### src/rtl/ps2_cmd_controller.sv
// PS/2 host-to-device command sequencer: bus inhibit, request-to-send, bit shift,
// line-ACK check, response-byte wait with resend retries, and an overall timeout.
module ps2_cmd_controller #(
    parameter int INHIBIT_CYCLES = 5000,
    parameter int TIMEOUT_CYCLES = 1000000,
    parameter int MAX_RETRY      = 2
) (
    input  logic       Clk,
    input  logic       reset,
    input  logic       psClk_in,
    input  logic       psData_in,
    output logic       psClk_oe,
    output logic       psData_oe,
    input  logic       cmd_valid,
    input  logic [7:0] cmd_byte,
    output logic       cmd_ready,
    input  logic       rx_valid,
    input  logic [7:0] rx_byte,
    output logic       rx_hold,
    output logic       done,
    output logic [1:0] status,
    output logic       busy
);

    localparam int INH_W = $clog2(INHIBIT_CYCLES + 1);
    localparam int TO_W  = $clog2(TIMEOUT_CYCLES + 1);
    localparam int RTY_W = (MAX_RETRY > 0) ? $clog2(MAX_RETRY + 1) : 1;

    localparam logic [INH_W-1:0] INH_LAST = INH_W'(INHIBIT_CYCLES - 1);
    // The RTS cycle and the final counted cycle both belong to the budget, so DONE
    // lands exactly TIMEOUT_CYCLES after RTS.
    localparam logic [TO_W-1:0]  TO_LAST  = TO_W'(TIMEOUT_CYCLES - 2);
    localparam logic [RTY_W-1:0] RTY_MAX  = RTY_W'(MAX_RETRY);

    localparam logic [2:0] S_IDLE      = 3'd0;
    localparam logic [2:0] S_INHIBIT   = 3'd1;
    localparam logic [2:0] S_RTS       = 3'd2;
    localparam logic [2:0] S_SHIFT     = 3'd3;
    localparam logic [2:0] S_LINE_ACK  = 3'd4;
    localparam logic [2:0] S_WAIT_RESP = 3'd5;
    localparam logic [2:0] S_DONE      = 3'd6;

    localparam logic [1:0] ST_OK      = 2'b00;
    localparam logic [1:0] ST_NO_ACK  = 2'b01;
    localparam logic [1:0] ST_TIMEOUT = 2'b10;
    localparam logic [1:0] ST_NACK    = 2'b11;

    localparam logic [7:0] RESP_ACK    = 8'hFA;
    localparam logic [7:0] RESP_RESEND = 8'hFE;

    logic [2:0]       r_state;
    logic [1:0]       r_clk_sync;
    logic [1:0]       r_data_sync;
    logic             r_clk_prev;
    logic [7:0]       r_cmd;
    logic             r_parity;
    logic             r_data_oe;
    logic [3:0]       r_bit_idx;
    logic [INH_W-1:0] r_inh_cnt;
    logic [TO_W-1:0]  r_to_cnt;
    logic [RTY_W-1:0] r_retry;
    logic [1:0]       r_status;

    logic w_fe;
    logic w_data_s;
    logic w_timeout;
    logic w_shift_bit;

    always_ff @(posedge Clk or posedge reset) begin
        if (reset) begin
            r_clk_sync  <= 2'b11;
            r_data_sync <= 2'b11;
            r_clk_prev  <= 1'b1;
        end else begin
            // NOTE: non-blocking so each stage captures the previous stage's old value.
            r_clk_sync  <= {r_clk_sync[0], psClk_in};
            r_data_sync <= {r_data_sync[0], psData_in};
            r_clk_prev  <= r_clk_sync[1];
        end
    end

    assign w_fe        = r_clk_prev & ~r_clk_sync[1];
    assign w_data_s    = r_data_sync[1];
    assign w_timeout   = (r_to_cnt == TO_LAST);
    // Index 0..7 selects data bits LSB first, index 8 selects parity.
    assign w_shift_bit = r_bit_idx[3] ? r_parity : r_cmd[r_bit_idx[2:0]];

    always_ff @(posedge Clk or posedge reset) begin
        if (reset) begin
            r_state   <= S_IDLE;
            r_cmd     <= 8'h00;
            r_parity  <= 1'b0;
            r_data_oe <= 1'b0;
            r_bit_idx <= 4'd0;
            r_inh_cnt <= '0;
            r_to_cnt  <= '0;
            r_retry   <= '0;
            r_status  <= ST_OK;
        end else begin
            case (r_state)
                S_IDLE: begin
                    if (cmd_valid) begin
                        r_cmd     <= cmd_byte;
                        r_parity  <= ~^cmd_byte;
                        r_retry   <= '0;
                        r_inh_cnt <= '0;
                        r_state   <= S_INHIBIT;
                    end
                end

                S_INHIBIT: begin
                    if (r_inh_cnt == INH_LAST) begin
                        r_state <= S_RTS;
                    end else begin
                        r_inh_cnt <= r_inh_cnt + INH_W'(1);
                    end
                end

                S_RTS: begin
                    r_to_cnt  <= '0;
                    r_bit_idx <= 4'd0;
                    r_data_oe <= 1'b1;
                    r_state   <= S_SHIFT;
                end

                S_SHIFT: begin
                    r_to_cnt <= r_to_cnt + TO_W'(1);
                    if (w_timeout) begin
                        r_status <= ST_TIMEOUT;
                        r_state  <= S_DONE;
                    end else if (w_fe) begin
                        if (r_bit_idx == 4'd9) begin
                            r_data_oe <= 1'b0;
                            r_state   <= S_LINE_ACK;
                        end else begin
                            r_data_oe <= ~w_shift_bit;
                            r_bit_idx <= r_bit_idx + 4'd1;
                        end
                    end
                end

                S_LINE_ACK: begin
                    r_to_cnt <= r_to_cnt + TO_W'(1);
                    if (w_fe) begin
                        if (!w_data_s) begin
                            r_state <= S_WAIT_RESP;
                        end else begin
                            r_status <= ST_NO_ACK;
                            r_state  <= S_DONE;
                        end
                    end else if (w_timeout) begin
                        r_status <= ST_TIMEOUT;
                        r_state  <= S_DONE;
                    end
                end

                S_WAIT_RESP: begin
                    r_to_cnt <= r_to_cnt + TO_W'(1);
                    if (rx_valid) begin
                        if (rx_byte == RESP_ACK) begin
                            r_status <= ST_OK;
                            r_state  <= S_DONE;
                        end else if (rx_byte == RESP_RESEND && r_retry < RTY_MAX) begin
                            r_retry   <= r_retry + RTY_W'(1);
                            r_inh_cnt <= '0;
                            r_state   <= S_INHIBIT;
                        end else begin
                            r_status <= ST_NACK;
                            r_state  <= S_DONE;
                        end
                    end else if (w_timeout) begin
                        r_status <= ST_TIMEOUT;
                        r_state  <= S_DONE;
                    end
                end

                S_DONE: begin
                    r_state <= S_IDLE;
                end

                default: begin
                    r_state <= S_IDLE;
                end
            endcase
        end
    end

    // Bus drives decode straight from state so an async reset releases them at once.
    assign psClk_oe  = (r_state == S_INHIBIT);
    assign psData_oe = (r_state == S_RTS) | ((r_state == S_SHIFT) & r_data_oe);
    assign rx_hold   = (r_state == S_INHIBIT) | (r_state == S_RTS) |
                       (r_state == S_SHIFT)   | (r_state == S_LINE_ACK);
    assign cmd_ready = (r_state == S_IDLE);
    assign busy      = (r_state != S_IDLE);
    assign done      = (r_state == S_DONE);
    assign status    = r_status;

endmodule
### config.mk
export PLATFORM = asap7
export DESIGN_NAME = ps2_cmd_controller
export DESIGN_NICKNAME = d
export VERILOG_FILES = /design/src/rtl/ps2_cmd_controller.sv
export SDC_FILE = /design/constraint.sdc
export NUM_CORES = 1
export LEC_CHECK = 0
export BUFFER_PORTS_ARGS = -buffer_cell BUFx2_ASAP7_75t_R
export CORE_MARGIN = 1
export CORE_UTILIZATION = 35
export CORNER = WC
export CTS_CLUSTER_DIAMETER = 50
export DETAILED_ROUTE_END_ITERATION = 8
export HOLD_SLACK_MARGIN = 10.0
export SLEW_MARGIN = 20
export SYNTH_ARGS = -nofsm -noshare
export SYNTH_HDL_FRONTEND = slang
export SYNTH_SLANG_ARGS = --single-unit
export TNS_END_PERCENT = 5
### constraint.sdc
# times in ps, capacitances in fF
create_clock -name Clk -period 1050 [get_ports Clk]
set_clock_uncertainty 10 [all_clocks]
set_input_delay 210 -clock Clk [delete_from_list [all_inputs] [get_ports Clk]]
set_output_delay 210 -clock Clk [all_outputs]
set_load 10 [all_outputs]
==> Word level (Yosys, flattened, before mapping) <==
Index checks and enable logic that the tools add are counted.
{ "classes": {"bitwise": 8, "n_mux": 42, "n_eq_ne": 24, "n_addsub": 4, "reduce_logical": 17, "order_cmp": 2} }
{ "ops": {"columns": ["op", "n"], "rows": [
  ["$mux W13", 5],
  ["$pmux W20 S2", 1],
  ["$pmux W13 S3", 1],
  ["$mux W3", 10],
  ["$mux W2", 11],
  ["$add A20 B1 Y20 const B", 1],
  ["$eq A20 B20 Y1 const B", 1],
  ["$pmux W3 S6", 1],
  ["$eq A8 B8 Y1 const B", 2],
  ["$ne A2 B2 Y1 const B", 8],
  ["$add A13 B1 Y13 const B", 1],
  ["$eq A13 B13 Y1 const B", 1],
  ["$mux W4", 3],
  ["$eq A3 B3 Y1 const B", 3],
  ["$ne A3 B3 Y1 const B", 3],
  ["$reduce_bool A3 Y1", 3],
  ["$pmux W4 S2", 1],
  ["$reduce_and A4 Y1", 2],
  ["$reduce_xnor A8 Y1", 1],
  ["$eq A3 B2 Y1 const B", 2],
  ["$pmux W2 S3", 1],
  ["$reduce_and A3 Y1", 2],
  ["$reduce_and A6 Y1", 1],
  ["$reduce_bool A2 Y1", 3],
  ["other kinds (20)", 29]
]} }
{ "word_totals": {"ff_bits": 59, "input_bits": 22, "word_cells": 109, "output_inout_bits": 8} }

==> Depth between registers and ports, before layout <==
Gate-level depths: netlist of run 1.
{ "depth": {"ltp_word": 8, "ltp_mapped": 8} }

==> Worst setup path after synthesis of run 1 <==
OpenSTA, ideal clock, no wires.
{ "synth_timing": {"path_kind": "input-to-reg", "from": "input port rx_byte[7]", "to": "register r_inh_cnt[9]", "cell_stages": 7, "path_buffers": 1, "arrival_ps": 527.2, "setup_ps": 36.6, "slack_ps": 476.2, "path_cell_list": "AND4x1 > AND4x1 > NOR2x1 > OR4x1 > BUFx2 > OA21x2 > NOR3x1"} }
{ "synth_between": {"elab_chain_cells": 4} }
{ "synth_lines": {"columns": ["element", "line_no", "text"], "rows": [
  ["from (decl)", "18", "input logic [7:0] rx_byte,"],
  ["$eq A8 B8 Y1", "163", "end else if (rx_byte == RESP_RESEND && r_retry < RTY_MAX) begin"],
  ["$logic_and A1 B1 Y1", "163", null],
  ["$ne A2 B2 Y1 (no source line)", null, null],
  ["$reduce_and A6 Y1 (no source line) *", null, null],
  ["to (signal assigned)", "115", "r_inh_cnt <= r_inh_cnt + INH_W'(1);"],
  ["to (decl)", "59", "logic [INH_W-1:0] r_inh_cnt;"]
]} }
Mark *: on every way between the ends. The rest lies on a longest branch, timed or not.
A chain may end at the register's enable or synchronous reset.

==> Worst setup path after layout of run 1 <==
{ "layout_timing": {"from": "register r_state[1]", "to": "output port psClk_oe"} }
{ "layout_between": {"elab_chain_cells": 1} }
{ "layout_lines": {"columns": ["element", "line_no", "text"], "rows": [
  ["from (decl)", "51", "logic [2:0] r_state;"],
  ["from (signal assigned)", "90", "r_state <= S_IDLE;"],
  ["from (signal assigned)", "107", "r_state <= S_INHIBIT;"],
  ["from (signal assigned)", "113", "r_state <= S_RTS;"],
  ["$eq A3 B1 Y1", "189", "assign psClk_oe = (r_state == S_INHIBIT);"],
  ["to (decl)", "12", "output logic psClk_oe,"]
]} }
No other way between the ends.

==> results of run 1 <==
## flip-flops by register name, summed over array words and instances (netlist names)
signal,cells
r_data_sync,2
r_clk_sync,2
status,2
r_cmd,8
r_data_oe,1
r_state,3
r_inh_cnt,13
r_to_cnt,20
r_retry,2
r_bit_idx,4
r_parity,1
r_clk_prev,1
## per-stage QoR
| stage | power [uW] | area (um2) | instances |
|---|---|---|---|
| finish | 222 | 59.5 | 547 |
| global route | 232 | 59.5 | 547 |
| CTS | 224 | 59.5 | 547 |
| detailed placement | 184 | 57.8 | 532 |
| global placement | 183 | 57.8 | 532 |
| floorplan | 176 | 54.9 | 435 |
## per-layer routing
metal | up-vias | share of wire (%) | GRT usage [%]
M7 | - | 0 | 0
M6 | 0 | 0 | 0
M5 | 0 | 2.6 | 2.46
M4 | 18 | 7.9 | 1.94
M3 | 157 | 46 | 10.9
M2 | 2035 | 44 | 15.1
M1 | 1393 | - | -
## cells in the mapped netlist (all sizes together) (2+ instances only)
master      n
NAND2      23
AO22        2
DFFASRHQN  59
NOR2       13
AOI21       6
INV        39
AO32        3
AND3       26
XOR2        7
OA21       23
OR4         9
BUF        23
OAI21      18
OR5         5
AO221       3
XNOR2      12
AND2       15
OA211      12
OR2        12
OR3        24
AND4        8
AO21       30
NOR3        2
## power breakdown
| part | leakage [uW] | internal (uW) | total, uW | switching (uW) |
|---|---|---|---|---|
| combinational | 0.412 | 51.8 | 110 | 57.8 |
| clock | 0.0286 | 21.8 | 39.6 | 17.7 |
| sequential | 0.126 | 55.8 | 72.8 | 16.9 |
| total | 0.566 | 129 | 222 | 92.4 |
## cell usage in the layout, fill, tap and decap left out, drive strengths merged
cell type,Yosys,final
NAND2,23,23
BUF,23,44
AO22,2,2
AOI21,6,6
AOI221,1,1
XOR2,7,7
AND4,8,8
OA211,12,12
TIEHI,1,59
XNOR2,12,12
OR4,9,9
AO32,3,3
NOR2,13,13
OAI21,18,18
OR2,12,12
DFFASRHQN,59,59
AO221,3,3
AND2,15,15
OR3,24,24
AO222,1,1
OR5,5,5
AO21,30,30
AND3,26,26
INV,39,40
NOR3,2,2
OA21,23,23
## layout make-up
class | instances | area, um2
sequential | 59 | 22.4
inverter | 39 | 1.74
timing repair buffer | 30 | 2.19
fill | 755 | 88.8
tap | 90 | 2.62
multi-input combinational | 255 | 26.3
clock buffer | 14 | 1.62
tie | 59 | 2.58
clock inverter | 1 | 0.0729
## critical path, delay by kind of cell, from the launching register on
family | cells | cell delay (ps)
buffers and inverters | 3 | 253
flip-flops | 1 | 165
AND/OR/NAND/NOR | 1 | 79
## cells by family (layout without fill, tap and decap cells)
family          after synthesis  in the layout
simple gates                137            137
flops                        59             59
compound gates               99             99
other cells                   1             59
buf+inv                      62             84
xor+xnor                     19             19
## how the worst min path moves through the flow
stage / from / end / cells past startpoint
3_3_place_gp: r_data_sync[0] / r_data_sync[1] / 1
6_report: r_clk_sync[0] / r_clk_sync[1] / 1
3_5_place_dp: r_data_sync[0] / r_data_sync[1] / 1
5_1_grt: r_clk_sync[0] / r_clk_sync[1] / 1
4_1_cts: r_clk_sync[0] / r_clk_sync[1] / 1
2_1_floorplan: r_clk_sync[0] / r_clk_sync[1] / 1
==> flow_metrics.env, run 1 <==
export IMPL_wl_per_cell_um=1.75
export IMPL_worst_path_most_repeated_cell="INVx1"
export IMPL_cts_root_buffer="BUFx4"
export IMPL_port_buffers=29
export IMPL_synth_adder_area_share_pct=0
export IMPL_synth_top_area_cell="DFFASRHQNx1"
export IMPL_reg2reg_to="r_state[0]"
export IMPL_nNetsFinal=475
export IMPL_clockBufferDepth=2
export IMPL_clk_pin_slew_worst_paths_ps=29
export IMPL_pre_cts_slack_ps=337
export IMPL_drv_cap=0
export IMPL_cts_tree="done"
export IMPL_cts_hold_buf=0
export IMPL_critPathMaxFanout=16
export IMPL_max_slew_margin_pct=30.0
export IMPL_yosysUniqueCellTypes=33
export IMPL_route_detailed_drc=0
export IMPL_dieHeight_um=14.2
export IMPL_grt_pass1_wl_um=1560
export IMPL_rows=45
export IMPL_critPathKind="flip-flop to output port"
export IMPL_overflow=0
export IMPL_syn_area_um2=52.4
export IMPL_core_um2=148
export IMPL_wl_m2_um=418
export IMPL_ir_worst_vdd_v=0.000858
export IMPL_n_antenna_cell=0
export IMPL_yosys_area_share_simple_pct=24.2
export IMPL_rrSetupSlack_ps=431
export IMPL_synthToLayoutAreaGrowth_pct=13.6
export IMPL_yosysSeqAreaShare_pct=42.7
export IMPL_synth_top_cell_area_share_pct=42.7
export IMPL_cp_required_ps=830
export IMPL_cp_endpoint="psClk_oe"
export IMPL_wl_m3_um=437
export IMPL_num_vias=3603
export IMPL_period_share_pct=77.1
export IMPL_grt_max_degree=42
export IMPL_htreeDepth=3
export IMPL_fin_crit_ps=810
export IMPL_die_w_um=14.2
export IMPL_end_kind="output port"
export IMPL_yosysWarnings=1
export IMPL_synthXorXnorAreaFrac_pct=5.84
export IMPL_viasPerCell=6.59
export IMPL_synth_compound_area_share_pct=20.2
export IMPL_r2r_cells=6
export IMPL_whs_ps=51.4
export IMPL_dp_hpwl_um=696
export IMPL_ioPinCount=30
export IMPL_hp_class="flip-flop to flip-flop"
export IMPL_setup_violations=0
export IMPL_rsz0062_at_grt="false"
export IMPL_drive_gt1_share_pct=28.7
export IMPL_dr_wl_m4_um=76
export IMPL_final_util_pct=40.1
export IMPL_wl_um=958
export IMPL_numCtsBuffers=9
export IMPL_tightest_slew_ps=224
export IMPL_place_congestion=0.530
export IMPL_cp_start_kind="flip-flop"
export IMPL_slew_violations=0
export IMPL_clock_sinks=59
export IMPL_max_stage_delay_ps=165
export IMPL_finalWorstSetupSlack_ps=240
export IMPL_avgSynthCellArea_um2=0.139
export IMPL_ys_ff_latch=59
export IMPL_power_density_nw_per_um2=3740
export IMPL_initial_core_util_pct=35.3
export IMPL_firstDrtPassIters=3
export IMPL_synth_cells=377
export IMPL_drtIter0Drc=69
export IMPL_path_cells="INVx1, OR3x1, INVx1, BUFx2"
export IMPL_ys_flop_type="DFFASRHQNx1"
export IMPL_critPathSlowestCell="DFFASRHQNx1"
export IMPL_tns_ps=0
export IMPL_worstReg2RegStart="r_state[1]"
export IMPL_synthTopCellsByArea="DFFASRHQNx1 (43%), AO21x1 (5.0%), OA21x2 (4.5%)"
export IMPL_critPathArrivalTime_ps=590
export IMPL_async_reset_ff_share_pct=100
export IMPL_timing_fmax_mhz=1240
export IMPL_grt_pass1_vias=3334
export IMPL_final_hold_viol_count=0
export IMPL_crit_start="r_state[1]"
export IMPL_cts_repair_resize_count=0
export IMPL_grt_util_all_layers_pct=6.15
export IMPL_clkLatencyLatePin_ps=90
export IMPL_power_leakage_uw=0.566
export IMPL_cts_setup_buffers=0
export IMPL_status="finished, final reports clean"
export IMPL_detail_route_antenna_nets=0
export IMPL_synth_comb_area_leader="simple AND/OR/NAND/NOR gates"
export IMPL_dieArea_um2=203
Note: power is estimated with default switching activity, not from simulation.
==> inputs of run 2 (changes only) <==
clock period = 790 ps   (was 1050 ps; I/O delays follow)
==> run 2 against run 1 <==
  * Via count rose by 0.72%
  * Combinational power rose by 35%
  * Critical endpoint unchanged
  * Routed wire length rose by 0.10%
  * Power rose by 36%
  * Core utilization rose by 0.65 points
  * Highest routed layer unchanged
==> flow_metrics.env, run 2 (synthesis results as in run 1) <==
export IMPL_layout_common_cells="DFFASRHQNx1 (59), TIEHIx1 (59), INVx1 (38)"
export IMPL_slew_violations=0
export IMPL_dieHeight_um=14.2
export IMPL_reg_top3="r_to_cnt: 20 flops, r_inh_cnt: 13 flops, r_cmd: 8 flops"
export IMPL_power_density_nw_per_um2=4990
export IMPL_num_vias=3629
export IMPL_placed_cell_area_um2=58.0
export IMPL_pre_cts_slack_ps=207
export IMPL_setup_violations=0
export IMPL_grt_max_degree=48
export IMPL_clockBufferDepth=2
export IMPL_tns_ps=0
export IMPL_dieArea_um2=203
export IMPL_end_kind="output port"
export IMPL_rows=45
export IMPL_min_path_cells=1
export IMPL_power_leakage_uw=0.586
export IMPL_grt_pass1_vias=3255
export IMPL_cts_hold_buf=0
export IMPL_status="finished, final reports clean"
export IMPL_die_w_um=14.2
export IMPL_wl_m2_um=430
export IMPL_dr_wl_m4_um=62
export IMPL_dp_hpwl_um=689
export IMPL_core_um2=148
export IMPL_clock_sinks=59
export IMPL_route_detailed_drc=0
export IMPL_numCtsBuffers=9
export IMPL_max_slew_margin_pct=34.0
export IMPL_synthToLayoutAreaGrowth_pct=15.4
export IMPL_clk_pin_slew_worst_paths_ps=30
export IMPL_port_buffers=29
export IMPL_drive_gt1_share_pct=29.6
export IMPL_cts_repair_resize_count=0
export IMPL_grt_pass1_wl_um=1570
export IMPL_nNetsFinal=480
export IMPL_final_hold_viol_count=0
export IMPL_n_antenna_cell=0
export IMPL_clkLatencyLatePin_ps=92
export IMPL_drv_cap=0
export IMPL_ioPinCount=30
export IMPL_n_fill_cell=755
export IMPL_overflow=0
export IMPL_viasPerCell=6.56
export IMPL_tightest_slew_ps=211
export IMPL_initial_core_util_pct=35.3
export IMPL_ir_worst_vdd_v=0.000935
export IMPL_cts_tree="done"
export IMPL_critPathMaxFanout=16
export IMPL_critPathArrivalTime_ps=517
export IMPL_critPathKind="flip-flop to output port"
export IMPL_htreeDepth=3
export IMPL_place_congestion=0.542
export IMPL_period_share_pct=86.7
export IMPL_largest_register_ffs=20
export IMPL_wl_per_cell_um=1.73
export IMPL_hp_class="input pin to flip-flop"
export IMPL_drtIter0Drc=59
export IMPL_largest_register="r_to_cnt"
export IMPL_firstDrtPassIters=3
export IMPL_timing_fmax_mhz=1460
export IMPL_finalWorstSetupSlack_ps=105
export IMPL_wl_um=959
export IMPL_wl_m3_um=442
export IMPL_fin_crit_ps=685
export IMPL_rsz0062_at_grt="false"
export IMPL_final_area_um2=60.5
export IMPL_cts_setup_buffers=0
export IMPL_r2r_cells=6
export IMPL_cp_required_ps=622
export IMPL_cp_start_kind="flip-flop"
export IMPL_detail_route_antenna_nets=0
export IMPL_cts_root_buffer="BUFx4"
export IMPL_grt_util_all_layers_pct=6.18
-- run 2: cell count changes in the layout (fill, tap and decap cells not counted), sizes merged --
cell / change
INV: +1
BUF: +5
-- run 2: cell type report --
class	count	area (um2)	share of cell area [%]
clock buffers	14	1.72	2.84
tie cells	59	2.58	4.27
flip-flops and latches	59	22.4	37.0
multi-input cells	255	26.3	43.5
well taps	90	2.62	4.34
inverters	39	1.74	2.87
repair buffers	35	2.93	4.85
clock inverters	2	0.190	0.313
-- run 2: where the power goes --
part / total (uW) / internal [uW] / switching (uW)
clock network: 58.1 / 32.1 / 25.9
logic: 148 / 70.2 / 77.5
registers: 95.9 / 74.1 / 21.7
-- run 2: worst paths after layout --
kind                               start        endpoint  slack (ps)
max                           r_state[1]        psClk_oe         105
min                            psData_in  r_data_sync[0]          55
max reg2reg                   r_state[1]    r_to_cnt[16]         211
min reg2reg                r_clk_sync[0]   r_clk_sync[1]          58
max in group asynchronous          reset        r_parity         569
min in group asynchronous          reset    r_inh_cnt[1]          66
-- run 2: critical path, cell delays in order, from the launching register on --
cell	delay, ps
DFFASRHQNx1	168
INVx1	41
OR3x1	69
INVx1	65
BUFx2	81
-- run 2: per-layer routing --
metal  up-vias  track usage, %  part of all wire (%)
M1        1403               -                     -
M2        2085            15.1                    45
M3         124            11.0                    46
M4          17            2.16                   6.5
M5           0            2.23                   2.5
M6           0               0                     0
M7           -               0                     0
-- run 2: through the flow --
step / std cells / hold slack [ps] / total power, uW / util, %
floorplan: 435 / 57.2 / 234 / -
global placement: 535 / 57.6 / 243 / 39.1
detailed placement: 535 / 57.9 / 245 / 39.1
CTS: 551 / 52.1 / 303 / 40.4
global route: 553 / 46.9 / 315 / 40.8
finish: 553 / 55.4 / 302 / 40.8
==> inputs of run 3 (changes only) <==
clock period = 582 ps   (was 790 ps; I/O delays follow)
==> run 3 against run 2 <==
  * Global-route usage about the same
  * First-iteration DRC count up 49%
  * Worst hold slack worse by 14 ps
  * Combinational power up 45%
  * Critical path depth unchanged
  * Die area unchanged
  * Largest power group unchanged
==> flow_metrics.env, run 3 (synthesis results as in run 1) <==
export IMPL_reg2reg_to="r_to_cnt[18]"
export IMPL_grt_max_degree=43
export IMPL_numCtsBuffers=9
export IMPL_max_slew_margin_pct=32.6
export IMPL_ioPinCount=30
export IMPL_worstReg2RegStart="r_to_cnt[4]"
export IMPL_max_stage_delay_ps=110
export IMPL_cts_root_buffer="BUFx4"
export IMPL_core_um2=148
export IMPL_clock_sinks=59
export IMPL_grt_pass1_wl_um=1570
export IMPL_viasPerCell=6.51
export IMPL_holdCritStartpoint="psClk_in"
export IMPL_dp_hpwl_um=707
export IMPL_place_congestion=0.550
export IMPL_drtIter0Drc=88
export IMPL_power_density_nw_per_um2=6820
export IMPL_final_hold_viol_count=0
export IMPL_firstDrtPassIters=3
export IMPL_drive_gt1_share_pct=31.4
export IMPL_nNetsFinal=492
export IMPL_tns_ps=0
export IMPL_critPathSlowestCell="DFFASRHQNx1"
export IMPL_timing_fmax_mhz=1770
export IMPL_wl_per_cell_um=1.69
export IMPL_slew_violations=0
export IMPL_dieArea_um2=203
export IMPL_rrSetupSlack_ps=51
export IMPL_overflow=0
export IMPL_dieHeight_um=14.2
export IMPL_worst_path_most_repeated_cell="BUFx2"
export IMPL_detail_route_antenna_nets=0
export IMPL_layout_common_cells="DFFASRHQNx1 (59), TIEHIx1 (59), BUFx2 (46)"
export IMPL_synthToLayoutAreaGrowth_pct=16.5
export IMPL_holdPathEnd="r_clk_sync[0]"
export IMPL_reg_top3="r_to_cnt: 20 flops, r_inh_cnt: 13 flops, r_cmd: 8 flops"
export IMPL_clkLatencyLatePin_ps=90
export IMPL_status="finished, final reports clean"
export IMPL_die_w_um=14.2
export IMPL_min_path_cells=2
export IMPL_fin_crit_ps=564
export IMPL_power_leakage_uw=0.593
export IMPL_grt_util_all_layers_pct=6.17
export IMPL_n_fill_cell=755
export IMPL_wl_um=956
export IMPL_rsz0062_at_grt="false"
export IMPL_initial_core_util_pct=35.3
export IMPL_cts_tree="done"
export IMPL_fin_cells=565
export IMPL_clk_pin_slew_worst_paths_ps=29
export IMPL_port_buffers=29
export IMPL_r2r_cells=6
export IMPL_critPathKind="flip-flop to output port"
export IMPL_critPathMaxFanout=8
export IMPL_largest_register_ffs=20
export IMPL_end_kind="output port"
export IMPL_largest_register="r_to_cnt"
export IMPL_critical_path_top_delay_family="buffers and inverters"
export IMPL_clockBufferDepth=2
export IMPL_critPathArrivalTime_ps=438
export IMPL_dp_cells=546
export IMPL_hp_class="input pin to flip-flop"
export IMPL_tightest_slew_ps=216
export IMPL_cp_start_kind="flip-flop"
export IMPL_finalWorstSetupSlack_ps=18.0
export IMPL_num_vias=3676
export IMPL_period_share_pct=96.9
export IMPL_drv_cap=0
export IMPL_rows=45
export IMPL_n_antenna_cell=0
export IMPL_whs_ps=41.5
export IMPL_cp_buffers_inverters=3
export IMPL_ir_worst_vdd_v=0.00146
export IMPL_grt_pass1_vias=3308
export IMPL_pre_cts_slack_ps=52.2
export IMPL_path_cells="BUFx2, AND3x1, INVx1, BUFx2"
export IMPL_htreeDepth=3
export IMPL_route_detailed_drc=0
export IMPL_setup_violations=0
export IMPL_cp_required_ps=456
==> run 3: cell types whose count changed in the layout (fill, tap and decap cells not counted), sizes merged <==
cell / change
BUF: +12
==> run 3: power breakdown <==
| part | internal [uW] | switching [uW] |
|---|---|---|
| registers | 101 | 21.6 |
| clock network | 44.6 | 34.8 |
| logic | 98.8 | 115 |
| total | 244 | 171 |
==> run 3: area by class of cell <==
type                            instances  area [um2]  share of cell area (%)
Timing Repair Buffer                   47        3.46                    5.66
Inverter                               39        1.74                    2.84
Clock inverter                          2       0.175                   0.287
Tap cell                               90        2.62                    4.30
Multi-Input combinational cell        255        26.3                    43.2
Clock buffer                           14        1.75                    2.87
Tie cell                               59        2.58                    4.23
Sequential cell                        59        22.4                    36.7
==> run 3: worst max-delay path by stage <==
stage / from / to / cells past startpoint
2_1_floorplan: r_to_cnt[3] / r_to_cnt[18] / 6
3_3_place_gp: r_to_cnt[4] / r_to_cnt[18] / 6
3_5_place_dp: r_to_cnt[4] / r_to_cnt[18] / 6
4_1_cts: r_state[0] / rx_hold / 4
5_1_grt: r_state[1] / busy / 4
6_report: r_state[1] / busy / 4
==> run 3: repair_timing <==
item,4_1_cts,5_1_grt
setup buffers,1,0
setup endpoints to repair,1,1
hold buffers,0,2
gates resized for setup,0,1
hold endpoints to repair,0,2
pin swaps,0,0
==> run 3: per-stage QoR <==
stage	area, um2	total power, uW	util, %
6_report	61.0	416	41.2
5_1_grt	61.0	434	41.2
4_1_cts	60.9	418	41.0
3_5_place_dp	58.9	338	39.7
3_3_place_gp	58.9	336	39.7
2_1_floorplan	54.9	317	-
==> run 3: metal layers <==
metal | routed length (um) | GRT usage [%] | vias to the layer above
M6 | 0 | 0 | 0
M2 | 407 | 14.7 | 2060
M5 | 20 | 2.06 | 0
M3 | 460 | 11.3 | 171
M4 | 68 | 2.32 | 16
M7 | 0 | 0 | -
M1 | - | - | 1429
